===== config.mk =====
export PLATFORM = asap7
export DESIGN_NAME = system_readback_flat
export DESIGN_NICKNAME = d
export VERILOG_FILES = /design/src/rtl/system_readback_if.sv /design/src/rtl/system_readback.sv /design/src/flat_wrapper.sv
export SDC_FILE = /design/constraint.sdc
export NUM_CORES = 1
export LEC_CHECK = 0
export ABC_AREA = 0
export BUFFER_PORTS_ARGS = -buffer_cell BUFx2_ASAP7_75t_R
export CAP_MARGIN = 20
export CORE_ASPECT_RATIO = 0.7
export CORE_MARGIN = 1
export CORE_UTILIZATION = 45
export CORNER = BC
export CTS_CLUSTER_DIAMETER = 5
export DETAILED_ROUTE_END_ITERATION = 10
export PLACE_DENSITY = 0.68
export RECOVER_POWER = 50
export SLEW_MARGIN = 10
export SYNTH_ARGS = -nofsm -noshare
export SYNTH_HDL_FRONTEND = slang
export SYNTH_SLANG_ARGS = --single-unit
export TNS_END_PERCENT = 50

===== constraint.sdc =====
# times in ps, capacitances in fF
create_clock -name clk_h -period 215 [get_ports clk_h]
set_input_delay 10.75 -clock clk_h [delete_from_list [all_inputs] [get_ports clk_h]]
set_output_delay 10.75 -clock clk_h [all_outputs]
set_load 5 [all_outputs]

===== src/rtl/system_readback_if.sv =====
// Host-read bus bundle for system_readback: host request/status, system RAM read port
// and UART TX byte stream. The slave modport is the readback block's view.
interface system_readback_if #(
  parameter int ADDR_W = 6
);
  logic              host_break;
  logic              rd_req;
  logic [ADDR_W-1:0] rd_addr;
  logic [ADDR_W:0]   rd_len;
  logic              busy;
  logic              rd_done;
  logic              ram_rd_en;
  logic [ADDR_W-1:0] ram_rd_addr;
  logic [31:0]       ram_rd_data;
  logic [7:0]        tx_data;
  logic              tx_valid;
  logic              tx_ready;

  modport slave (
    input  host_break, rd_req, rd_addr, rd_len, ram_rd_data, tx_ready,
    output busy, rd_done, ram_rd_en, ram_rd_addr, tx_data, tx_valid
  );

  modport master (
    output host_break, rd_req, rd_addr, rd_len, ram_rd_data, tx_ready,
    input  busy, rd_done, ram_rd_en, ram_rd_addr, tx_data, tx_valid
  );
endinterface


===== src/rtl/system_readback.sv =====
// Reads a range of dwords from system RAM and streams them little-endian as bytes to UART TX.
// Optional trailing XOR checksum byte when SYS_READBACK_CSUM_EN is defined.
module system_readback #(
  parameter int ADDR_W         = 6,
  parameter int RAM_RD_LATENCY = 2
) (
  input logic              clk_h,
  input logic              rst_n,
  system_readback_if.slave bus
);

`ifdef SYS_READBACK_CSUM_EN
  typedef enum logic [2:0] {IDLE, FETCH, WAIT, SEND, NEXT, CSUM} state_t;
`else
  typedef enum logic [2:0] {IDLE, FETCH, WAIT, SEND, NEXT} state_t;
`endif

  localparam logic [1:0] LAT_LAST = 2'(RAM_RD_LATENCY - 1);

  state_t            r_state;
  logic              r_busy;
  logic              r_rd_done;
  logic              r_ram_rd_en;
  logic              r_tx_valid;
  logic [ADDR_W-1:0] r_addr;
  logic [ADDR_W:0]   r_remain;
  logic [1:0]        r_wait;
  logic [1:0]        r_byte;
  logic [31:0]       r_shift;
`ifdef SYS_READBACK_CSUM_EN
  logic [7:0]        r_csum;
`endif

  logic w_xfer;
  logic w_last;

  assign w_xfer = r_tx_valid & bus.tx_ready;
  assign w_last = (r_remain == (ADDR_W+1)'(1));

  // busy doubles as "transfer active"; it is already low in the final NEXT cycle
  always_ff @(posedge clk_h) begin
    if (!rst_n) begin
      r_state     <= IDLE;
      r_busy      <= 1'b0;
      r_rd_done   <= 1'b0;
      r_ram_rd_en <= 1'b0;
      r_tx_valid  <= 1'b0;
      r_addr      <= '0;
      r_remain    <= '0;
      r_wait      <= '0;
      r_byte      <= '0;
      r_shift     <= '0;
`ifdef SYS_READBACK_CSUM_EN
      r_csum      <= '0;
`endif
    end else begin
      r_rd_done <= 1'b0;
      if (bus.host_break && r_busy) begin
        r_state     <= IDLE;
        r_busy      <= 1'b0;
        r_rd_done   <= 1'b1;
        r_ram_rd_en <= 1'b0;
        r_tx_valid  <= 1'b0;
      end else begin
        case (r_state)
          IDLE: begin
            if (bus.rd_req && !bus.host_break) begin
`ifdef SYS_READBACK_CSUM_EN
              r_csum <= '0;
`endif
              if (bus.rd_len != '0) begin
                r_addr      <= bus.rd_addr;
                r_remain    <= bus.rd_len;
                r_busy      <= 1'b1;
                r_ram_rd_en <= 1'b1;
                r_state     <= FETCH;
              end else begin
`ifdef SYS_READBACK_CSUM_EN
                r_shift    <= '0;
                r_busy     <= 1'b1;
                r_tx_valid <= 1'b1;
                r_state    <= CSUM;
`else
                r_rd_done  <= 1'b1;
`endif
              end
            end
          end
          FETCH: begin
            r_ram_rd_en <= 1'b0;
            r_wait      <= '0;
            r_state     <= WAIT;
          end
          WAIT: begin
            if (r_wait == LAT_LAST) begin
              r_shift    <= bus.ram_rd_data;
              r_byte     <= '0;
              r_tx_valid <= 1'b1;
              r_state    <= SEND;
            end else begin
              r_wait <= r_wait + 2'd1;
            end
          end
          SEND: begin
            if (w_xfer) begin
`ifdef SYS_READBACK_CSUM_EN
              r_csum <= r_csum ^ r_shift[7:0];
`endif
              r_shift <= {8'h00, r_shift[31:8]};
              r_byte  <= r_byte + 2'd1;
              if (r_byte == 2'd3) begin
                r_tx_valid <= 1'b0;
                r_state    <= NEXT;
`ifdef SYS_READBACK_CSUM_EN
`else
                if (w_last) begin
                  r_busy    <= 1'b0;
                  r_rd_done <= 1'b1;
                end
`endif
              end
            end
          end
          NEXT: begin
            r_remain <= r_remain - (ADDR_W+1)'(1);
            r_addr   <= r_addr + ADDR_W'(1);
            if (!w_last) begin
              r_ram_rd_en <= 1'b1;
              r_state     <= FETCH;
            end else begin
`ifdef SYS_READBACK_CSUM_EN
              r_shift    <= {24'h000000, r_csum};
              r_tx_valid <= 1'b1;
              r_state    <= CSUM;
`else
              r_state    <= IDLE;
`endif
            end
          end
`ifdef SYS_READBACK_CSUM_EN
          CSUM: begin
            if (w_xfer) begin
              r_tx_valid <= 1'b0;
              r_busy     <= 1'b0;
              r_rd_done  <= 1'b1;
              r_state    <= IDLE;
            end
          end
`endif
          default: r_state <= IDLE;
        endcase
      end
    end
  end

  assign bus.busy        = r_busy;
  assign bus.rd_done     = r_rd_done;
  assign bus.ram_rd_en   = r_ram_rd_en;
  assign bus.ram_rd_addr = r_addr;
  assign bus.tx_data     = r_shift[7:0];
  assign bus.tx_valid    = r_tx_valid;

endmodule


===== src/flat_wrapper.sv =====
// flat-port wrapper written by rule: the top's interface ports become plain ports
module system_readback_flat 
#(
  parameter int ADDR_W         = 6,
  parameter int RAM_RD_LATENCY = 2
)
  (clk_h, rst_n, bus_host_break, bus_rd_req, bus_rd_addr, bus_rd_len, bus_ram_rd_data, bus_tx_ready, bus_busy, bus_rd_done, bus_ram_rd_en, bus_ram_rd_addr, bus_tx_data, bus_tx_valid);
  system_readback_if #(.ADDR_W(ADDR_W)) bus_i ();
  input logic clk_h;
  input logic rst_n;
  input wire logic [$bits(bus_i.host_break)-1:0] bus_host_break;
  input wire logic [$bits(bus_i.rd_req)-1:0] bus_rd_req;
  input wire logic [$bits(bus_i.rd_addr)-1:0] bus_rd_addr;
  input wire logic [$bits(bus_i.rd_len)-1:0] bus_rd_len;
  input wire logic [$bits(bus_i.ram_rd_data)-1:0] bus_ram_rd_data;
  input wire logic [$bits(bus_i.tx_ready)-1:0] bus_tx_ready;
  output wire logic [$bits(bus_i.busy)-1:0] bus_busy;
  output wire logic [$bits(bus_i.rd_done)-1:0] bus_rd_done;
  output wire logic [$bits(bus_i.ram_rd_en)-1:0] bus_ram_rd_en;
  output wire logic [$bits(bus_i.ram_rd_addr)-1:0] bus_ram_rd_addr;
  output wire logic [$bits(bus_i.tx_data)-1:0] bus_tx_data;
  output wire logic [$bits(bus_i.tx_valid)-1:0] bus_tx_valid;
  assign bus_i.host_break = bus_host_break;
  assign bus_i.rd_req = bus_rd_req;
  assign bus_i.rd_addr = bus_rd_addr;
  assign bus_i.rd_len = bus_rd_len;
  assign bus_i.ram_rd_data = bus_ram_rd_data;
  assign bus_i.tx_ready = bus_tx_ready;
  assign bus_busy = bus_i.busy;
  assign bus_rd_done = bus_i.rd_done;
  assign bus_ram_rd_en = bus_i.ram_rd_en;
  assign bus_ram_rd_addr = bus_i.ram_rd_addr;
  assign bus_tx_data = bus_i.tx_data;
  assign bus_tx_valid = bus_i.tx_valid;
  system_readback #(.ADDR_W(ADDR_W), .RAM_RD_LATENCY(RAM_RD_LATENCY)) u_core (.clk_h(clk_h), .rst_n(rst_n), .bus(bus_i));
endmodule

==> impl_metrics.yaml, run 1 <==
status:
  status: "completed"
synth:
  synth_cell_types: 37
  yosys.area_share.xor_xnor_pct: 0.349
  syn_nets: 423
  syn-instance-count: 373
  syn-cell-area_um2: 46.0
  synth_compound_area_share_pct: 27.9
  synth_seq_area_share_pct: 35.5
  yosys_warnings: 1
  async_reset_ff_share_pct: 0
  synth-simple-area-share_pct: 26.0
  synth_comb_area_leader: "compound AO/OA/AOI/OAI gates"
  yosys_register_bits: 56
  synth_flop_cell: "DFFHQNx1"
  syn_area_per_cell_um2: 0.123
  synthAdderAreaFrac_pct: 0
clock_network:
  clock_path_buffers: 2
  cts_tree: "built"
  htree_levels: 2
  cts_resized: 0
  cts.sink_count: 56
  cts_buffers: 5
  clk_latency_ps: 46
  cts.clk_slew.worst_paths_ps: 23
  cts_hold_buf: 48
  cts_setup_buffers: 0
  cts-root-buf: "BUFx4"
setup_path:
  worst-endpoint-required_ps: 253
  timing.rr.end: "u_core.r_shift[4]"
  cp.arrival_ps: 243
  reg2reg_slack_ps: 10
  end_kind: "register"
  cp-start-kind: "register"
  path_max_fanout: 38
  worstRegToRegCells: 6
  worstSetupPathType: "register to register"
  r2r-start: "u_core.r_state[0]"
floorplanning:
  die_width_um: 14.1
  die_area_um2: 147
  placementRows: 31
  start_util_pct: 45.7
  core_um2: 101
  io-pin-count: 68
  die_h_um: 10.5
route:
  routed_wl_um: 921
  m4_length_um: 86
  post_drt_wl_per_cell_um: 1.72
  wl_m3_um: 387
  vias: 3609
  drt_pre_antenna_iters: 3
  drc: 0
  routed_via_density: 6.72
  top_layer: "M5"
  drtIter0Drc: 63
  wl_m2_um: 404
  ant_nets: 0
sta:
  finalSetupTns_ps: 0
  maxSlewHeadroom_pct: 74.4
  fin_crit_sh_pct: 95.4
  finClkSkew_ps: 4.02
  hold_slack_ps: 3.68
  setup_viol: 0
  tightestPinTransition_ps: 81.9
  max_freq_mhz: 4880
  hold_violations: 0
  layout_setup_ws_ps: 9.92
  fin_crit_ps: 205
  grt_setup_unrepaired: "no"
  maxSlewViolCount: 0
place:
  place_area_um2: 51.2
  io_buffers: 67
  dp_cells: 480
  place_congestion: 0.542
  dp_hpwl_um: 645
  post-place-ws_ps: 13.5
worst_hold_path:
  min_from: "bus_host_break"
  whs_path_depth: 5
  hold-path-endpoint: "u_core.bus.rd_done"
  hold_path_class: "input pin to register"
pwr:
  max-vdd-ir-drop_mv: 6.28
  p_leak_nw: 35.0
  power.density_nw_per_um2: 24800
cells_and_area:
  antenna_cells: 0
  drive_gt1_share_pct: 45.5
  final_nets: 524
  final_cell_area_um2: 55.5
  stdcell_count: 537
  area_growth_pct: 20.7
global_routing:
  grt_overflow: 0
  first_global_vias: 3376
  grt_max_degree: 40
  grt_pass1_wl_um: 1510
  gr-usage-all-layers_pct: 7.79
job:
  drv_cap: 0
[cell families (layout without fill, tap and decap cells)]
family,Yosys count,count (layout)
XOR/XNOR,1,1
flip-flops,56,56
AO/OA/AOI/OAI,116,116
AND/OR/NAND/NOR,126,126
buffers and inverters,74,176
[final cells by class]
type / count / area (um2)
flip-flops and latches: 56 / 16.3
clock buffers: 6 / 0.583
repair buffers: 128 / 9.91
clock inverters: 2 / 0.190
inverters: 40 / 1.79
well taps: 62 / 1.81
fillers: 536 / 45.3
multi-input cells: 243 / 24.9
[layer usage]
metal	global-route usage, %	vias up
M3	13.1	182
M2	19.8	1902
M4	2.82	50
M6	0	0
M5	2.60	0
M1	-	1475
M7	0	-
[flip-flops by register name, indices dropped and copies added (netlist names), 2 cells and up]
register,count
u_core.bus.ram_rd_addr,6
u_core.r_byte,2
u_core.r_remain,7
u_core.r_shift,32
u_core.r_state,3
u_core.r_wait,2
[worst max-delay path: stages (launching register included)]
cell and delay, ps:
DFFHQNx1 51, BUFx2 24, AND5x2 32, OAI21x1 17, BUFx6f 27, NAND2x1 14, OA211x2 21
[Yosys cell counts (5+ instances only)]
| cell | count | area [um2] |
|---|---|---|
| AND2x2 | 23 | 2.01 |
| AND3x1 | 7 | 0.612 |
| AND4x1 | 11 | 1.12 |
| AO21x1 | 31 | 2.71 |
| AO32x1 | 5 | 0.583 |
| AOI21x1 | 6 | 0.700 |
| BUFx2 | 24 | 1.75 |
| BUFx6f | 6 | 0.875 |
| DFFHQNx1 | 56 | 16.3 |
| INVx1 | 38 | 1.66 |
| NAND2x1 | 56 | 4.90 |
| NOR2x1 | 7 | 0.612 |
| OA211x2 | 30 | 3.50 |
| OA21x2 | 15 | 1.53 |
| OAI21x1 | 19 | 2.22 |
| OR3x1 | 8 | 0.700 |
[how the worst max path moves through the flow]
stage	cells after the start	from	endpoint
after global placement	5	u_core.r_state[1]	u_core.bus.ram_rd_addr[2]
after global routing	6	u_core.r_state[0]	u_core.r_shift[8]
final	6	u_core.r_state[0]	u_core.r_shift[4]
after detailed placement	6	u_core.r_state[2]	u_core.r_shift[7]
after CTS	6	u_core.r_state[2]	u_core.r_shift[16]
after floorplan	7	u_core.r_state[0]	u_core.r_shift[0]
[metrics by stage]
step | util, % | power, mW
6_report | 55.1 | 1.38
5_1_grt | 55.1 | 1.42
4_1_cts | 55.1 | 1.38
3_5_place_dp | 50.8 | 1.17
3_3_place_gp | 50.8 | 1.16
2_1_floorplan | - | 1.09
[cells in the final DEF (no fill, tap or decap), types with 6 or more instances in the layout]
master	netlist	layout
OA211x2	30	30
DFFHQNx1	56	56
OR3x1	8	8
AOI21x1	6	6
AND4x1	11	11
AND2x2	23	23
OAI21x1	19	19
NAND2x1	56	56
AND3x1	7	7
INVx1	38	38
NOR2x1	7	7
AO21x1	31	31
BUFx2	24	121
OA21x2	15	15
[where the power goes]
group	leakage (nW)	switching, mW	internal [mW]	total (mW)
Clock	0.571	0.135	0.0697	0.205
Sequential	9.19	0.0586	0.494	0.552
Combinational	25.2	0.340	0.278	0.618
Total	35.0	0.534	0.841	1.38
Power figures use the tool's default switching activity.
==> run 2: changes to the inputs <==
Settings changed: BUFFER_PORTS_ARGS -buffer_cell BUFx2_ASAP7_75t_R to -buffer_cell BUFx4_ASAP7_75t_R, PLACE_DENSITY 0.68 to not set, PLACE_DENSITY_LB_ADDON set to 0.05.
==> run 2 against run 1 <==
Effect of this change: sequential power about the same; combinational power up 1%; die area did not move; utilization shrank 0.17 points; power increased by 6.9%; critical path depth fell by 1; clock skew decreased by 0.43 ps; clock power increased by 43%; highest routed layer unchanged.
==> impl_metrics.yaml, run 2 (same netlist as run 1, synthesis figures left out) <==
route:
  m4_length_um: 95
  post_drt_wl_per_cell_um: 1.80
  drtIter0Drc: 101
  drc: 0
  ant_nets: 0
  routed_wl_um: 905
  wl_m3_um: 363
  vias: 3417
  drt_pre_antenna_iters: 4
  wl_m2_um: 417
  routed_via_density: 6.81
sta:
  layout_setup_ws_ps: 10.5
  hold_violations: 0
  maxSlewViolCount: 0
  max_freq_mhz: 4890
  finClkSkew_ps: 3.59
  fin_crit_sh_pct: 95.1
  grt_setup_unrepaired: "no"
  maxSlewHeadroom_pct: 70.4
  setup_viol: 0
  finalSetupTns_ps: 0
  tightestPinTransition_ps: 94.8
  fin_crit_ps: 205
cells_and_area:
  antenna_cells: 0
  top_register: "u_core.r_shift"
  final_common_cell: "BUFx4"
  drive_gt1_share_pct: 40.9
  fill_cells: 564
  largest_reg_flops: 32
  final_cell_mix: "BUFx4 (72), NAND2x1 (56), DFFHQNx1 (56)"
  final_nets: 489
  area_growth_pct: 20.3
pwr:
  max-vdd-ir-drop_mv: 6.60
  power.density_nw_per_um2: 26600
  p_leak_nw: 35.4
floorplanning:
  die_h_um: 10.5
  placementRows: 31
  die_area_um2: 147
  start_util_pct: 45.7
  io-pin-count: 68
  die_width_um: 14.1
  core_um2: 101
setup_path:
  critPathTopFamily: "simple AND/OR/NAND/NOR gates"
  path_max_fanout: 11
  worstSetupPathType: "register to register"
  cp.arrival_ps: 243
  worstRegToRegCells: 5
  slowest_stage: "DFFHQNx1"
  worst-endpoint-required_ps: 254
  cpPeakStageDelay_ps: 58
  end_kind: "register"
  cp-start-kind: "register"
  crit_chain: "NAND3x1, OR5x1, NAND3x2, AO21x2, AO33x2"
  cp.buffers_inverters: 0
  cp.depth: 5
clock_network:
  cts_resized: 0
  cts_tree: "built"
  cts.sink_count: 56
  cts.clk_slew.worst_paths_ps: 24
  clk_latency_ps: 46
  cts-root-buf: "BUFx4"
  cts_setup_buffers: 0
  htree_levels: 2
  cts_buffers: 5
  clock_path_buffers: 2
global_routing:
  grt_max_degree: 36
  gr-usage-all-layers_pct: 7.66
  first_global_vias: 3164
  grt_overflow: 0
  grt_pass1_wl_um: 1470
status:
  status: "completed"
worst_hold_path:
  hold_path_class: "input pin to register"
  whs_path_depth: 4
place:
  io_buffers: 67
  place_congestion: 0.538
  post-place-ws_ps: 12.8
  dp_hpwl_um: 659
job:
  drv_cap: 0
==> run 2: stage by stage <==
stage / std cells / util (%) / hold slack [ps] / instance area, um2 / total power [mW]
after floorplan: 373 / - / 18.7 / 46.0 / 1.09
after global placement: 480 / 52.5 / 37.6 / 52.9 / 1.19
after detailed placement: 480 / 52.5 / 38.2 / 52.9 / 1.19
after CTS: 502 / 55.0 / 0.599 / 55.4 / 1.48
after global routing: 502 / 54.9 / 0.378 / 55.3 / 1.51
final: 502 / 54.9 / 1.78 / 55.3 / 1.47
==> run 2: cell type report <==
class	count	area, um2	share of cell area (%)
Sequential cell	56	16.3	29.5
Timing Repair Buffer	93	9.03	16.3
Clock buffer	7	1.18	2.13
Clock inverter	1	0.321	0.580
Inverter	40	1.78	3.21
Tap cell	62	1.81	3.27
Multi-Input combinational cell	243	24.9	45.0
==> run 2: what timing repair did <==
item                                   CTS  global route
hold buffers                            14             0
endpoints found under the hold margin   12             0
setup endpoints to repair                0             0
==> run 2: metal layers <==
layer  GRT usage (%)  part of all wire [%]  up-vias
M1                 -                     -     1405
M2              20.0                    46     1776
M3              12.4                    40      195
M4              3.20                    10       41
M5              2.14                   3.2        0
M6                 0                     0        0
M7                 0                     0        -
==> run 2: power by group <==
part	switching, mW	internal (mW)
sequential	0.0574	0.494
combinational	0.337	0.288
clock	0.140	0.154
total	0.534	0.936
==> run 2: worst paths after layout <==
| kind | from | to | slack (ps) |
|---|---|---|---|
| worst max-delay path | u_core.r_state[0] | u_core.r_remain[5] | 10 |
| worst max register to register | u_core.r_state[0] | u_core.r_remain[5] | 10 |
| worst min register to register | u_core.r_wait[1] | u_core.r_wait[1] | 45 |
| worst min-delay path | bus_ram_rd_data[27] | u_core.r_shift[27] | 2 |
==> run 2: tightest hold or removal path, cell delays in order <==
cell and delay (ps):
BUFx4 15, AND4x1 11, AO21x1 11, AND2x2 13
==> run 3: changes to the inputs <==
Settings changed: CAP_MARGIN 20 to not set, PLACE_DENSITY set to 0.68, PLACE_DENSITY_LB_ADDON 0.05 to not set.
==> run 3 against run 2 <==
Effect of this change: via count shrank 0.61%; sequential power grew 1%; global-route usage shrank 0.15 points; critical path depth is the same; design area shrank 2.4%; setup slack lost 0.85 ps.
==> impl_metrics.yaml, run 3 (same netlist as run 1, synthesis figures left out) <==
clock_network:
  clock_path_buffers: 2
  cts_buffers: 5
  clk_latency_ps: 44
  htree_levels: 2
  cts.clk_slew.worst_paths_ps: 22
  cts-root-buf: "BUFx4"
  cts_tree: "built"
  cts.sink_count: 56
  cts_setup_buffers: 0
setup_path:
  path_max_fanout: 11
  cpPeakStageDelay_ps: 61
  cp.arrival_ps: 243
  end_kind: "register"
  slowest_stage: "DFFHQNx1"
  cp-start-kind: "register"
  worst-endpoint-required_ps: 253
  worstSetupPathType: "register to register"
  crit_chain: "NAND3x1, OR5x1, NAND3x2, AO21x2, AO33x2"
place:
  dp_cells: 480
  dp_hpwl_um: 635
  io_buffers: 67
  post-place-ws_ps: 10.3
  place_congestion: 0.531
cells_and_area:
  top_register: "u_core.r_shift"
  area_growth_pct: 17.4
  fin_util_pct: 53.6
  final_common_cell: "BUFx4"
  drive_gt1_share_pct: 39.7
  largest_reg_flops: 32
  stdcell_count: 493
  fill_cells: 521
  antenna_cells: 0
  final_cell_mix: "BUFx4 (72), NAND2x1 (56), DFFHQNx1 (56)"
  final_nets: 481
global_routing:
  grt_max_degree: 41
  grt_overflow: 0
  gr-usage-all-layers_pct: 7.52
  first_global_vias: 3186
  grt_pass1_wl_um: 1460
status:
  status: "completed"
sta:
  hold_violations: 0
  tightestPinTransition_ps: 87.9
  layout_setup_ws_ps: 9.62
  maxSlewHeadroom_pct: 72.5
  fin_crit_sh_pct: 95.5
  max_freq_mhz: 4870
  grt_setup_unrepaired: "no"
  maxSlewViolCount: 0
  finClkSkew_ps: 2.80
  hold_slack_ps: 0.598
  fin_crit_ps: 205
  setup_viol: 0
  finalSetupTns_ps: 0
floorplanning:
  io-pin-count: 68
  start_util_pct: 45.7
  die_area_um2: 147
  die_h_um: 10.5
  core_um2: 101
  placementRows: 31
  die_width_um: 14.1
route:
  vias: 3396
  drc: 0
  routed_wl_um: 884
  drt_pre_antenna_iters: 3
  drtIter0Drc: 124
  routed_via_density: 6.89
  ant_nets: 0
  post_drt_wl_per_cell_um: 1.79
job:
  drv_cap: 0
pwr:
  p_leak_nw: 34.6
  power.density_nw_per_um2: 25600
  max-vdd-ir-drop_mv: 5.55
worst_hold_path:
  hold_path_class: "input pin to register"
==> run 3: changes by cell type in the layout (fill, tap and decap cells not counted), sizes merged <==
cell	change
BUF	-8
CKINVDC	-1
==> run 3: layout make-up <==
cell class              count  area [um2]  area share, %
multi-input cells         243        24.9           46.1
flip-flops and latches     56        16.3           30.2
repair buffers             85        8.38           15.5
well taps                  62        1.81           3.35
inverters                  40        1.78           3.29
clock buffers               7       0.816           1.51
==> run 3: worst max-delay path: cells and delay by family (launching register included) <==
kind / cells / cell delay (ps)
DFF: 1 / 61
and+or+nand+nor: 3 / 92
AOI/OAI and AO/OA: 2 / 42
==> run 3: timing repair <==
action / CTS / global route
hold endpoints to repair: 6 / 0
hold buffers: 6 / 0
resized for setup: 0 / 0
==> run 3: final timing paths <==
| check | startpoint | to | slack [ps] | cells past startpoint |
|---|---|---|---|---|
| max reg2reg | u_core.r_state[0] | u_core.r_remain[5] | 10 | 5 |
| min reg2reg | u_core.r_wait[1] | u_core.r_wait[1] | 45 | 1 |
| min | bus_rd_addr[4] | u_core.bus.ram_rd_addr[4] | 0.6 | 4 |
| max | u_core.r_state[0] | u_core.r_remain[5] | 10 | 5 |
==> run 3: report_power, final <==
part / switching (mW) / total (mW) / internal (mW) / leakage (nW)
registers: 0.0643 / 0.558 / 0.494 / 9.19
logic: 0.324 / 0.607 / 0.284 / 24.7
clock network: 0.123 / 0.216 / 0.0938 / 0.652
==> run 3: stage by stage <==
| step | area (um2) | power, mW |
|---|---|---|
| CTS | 54.1 | 1.39 |
| floorplan | 46.0 | 1.09 |
| detailed placement | 52.9 | 1.18 |
| global route | 54.0 | 1.43 |
| global placement | 52.9 | 1.18 |
| finish | 54.0 | 1.38 |
==> run 3: metal layers <==
metal | wire length [um] | track usage (%) | up-vias
M4 | 82 | 2.82 | 46
M5 | 33 | 2.00 | 0
M1 | - | - | 1388
M2 | 398 | 19.3 | 1779
M6 | 0 | 0 | 0
M7 | 0 | 0 | -
M3 | 369 | 12.8 | 183
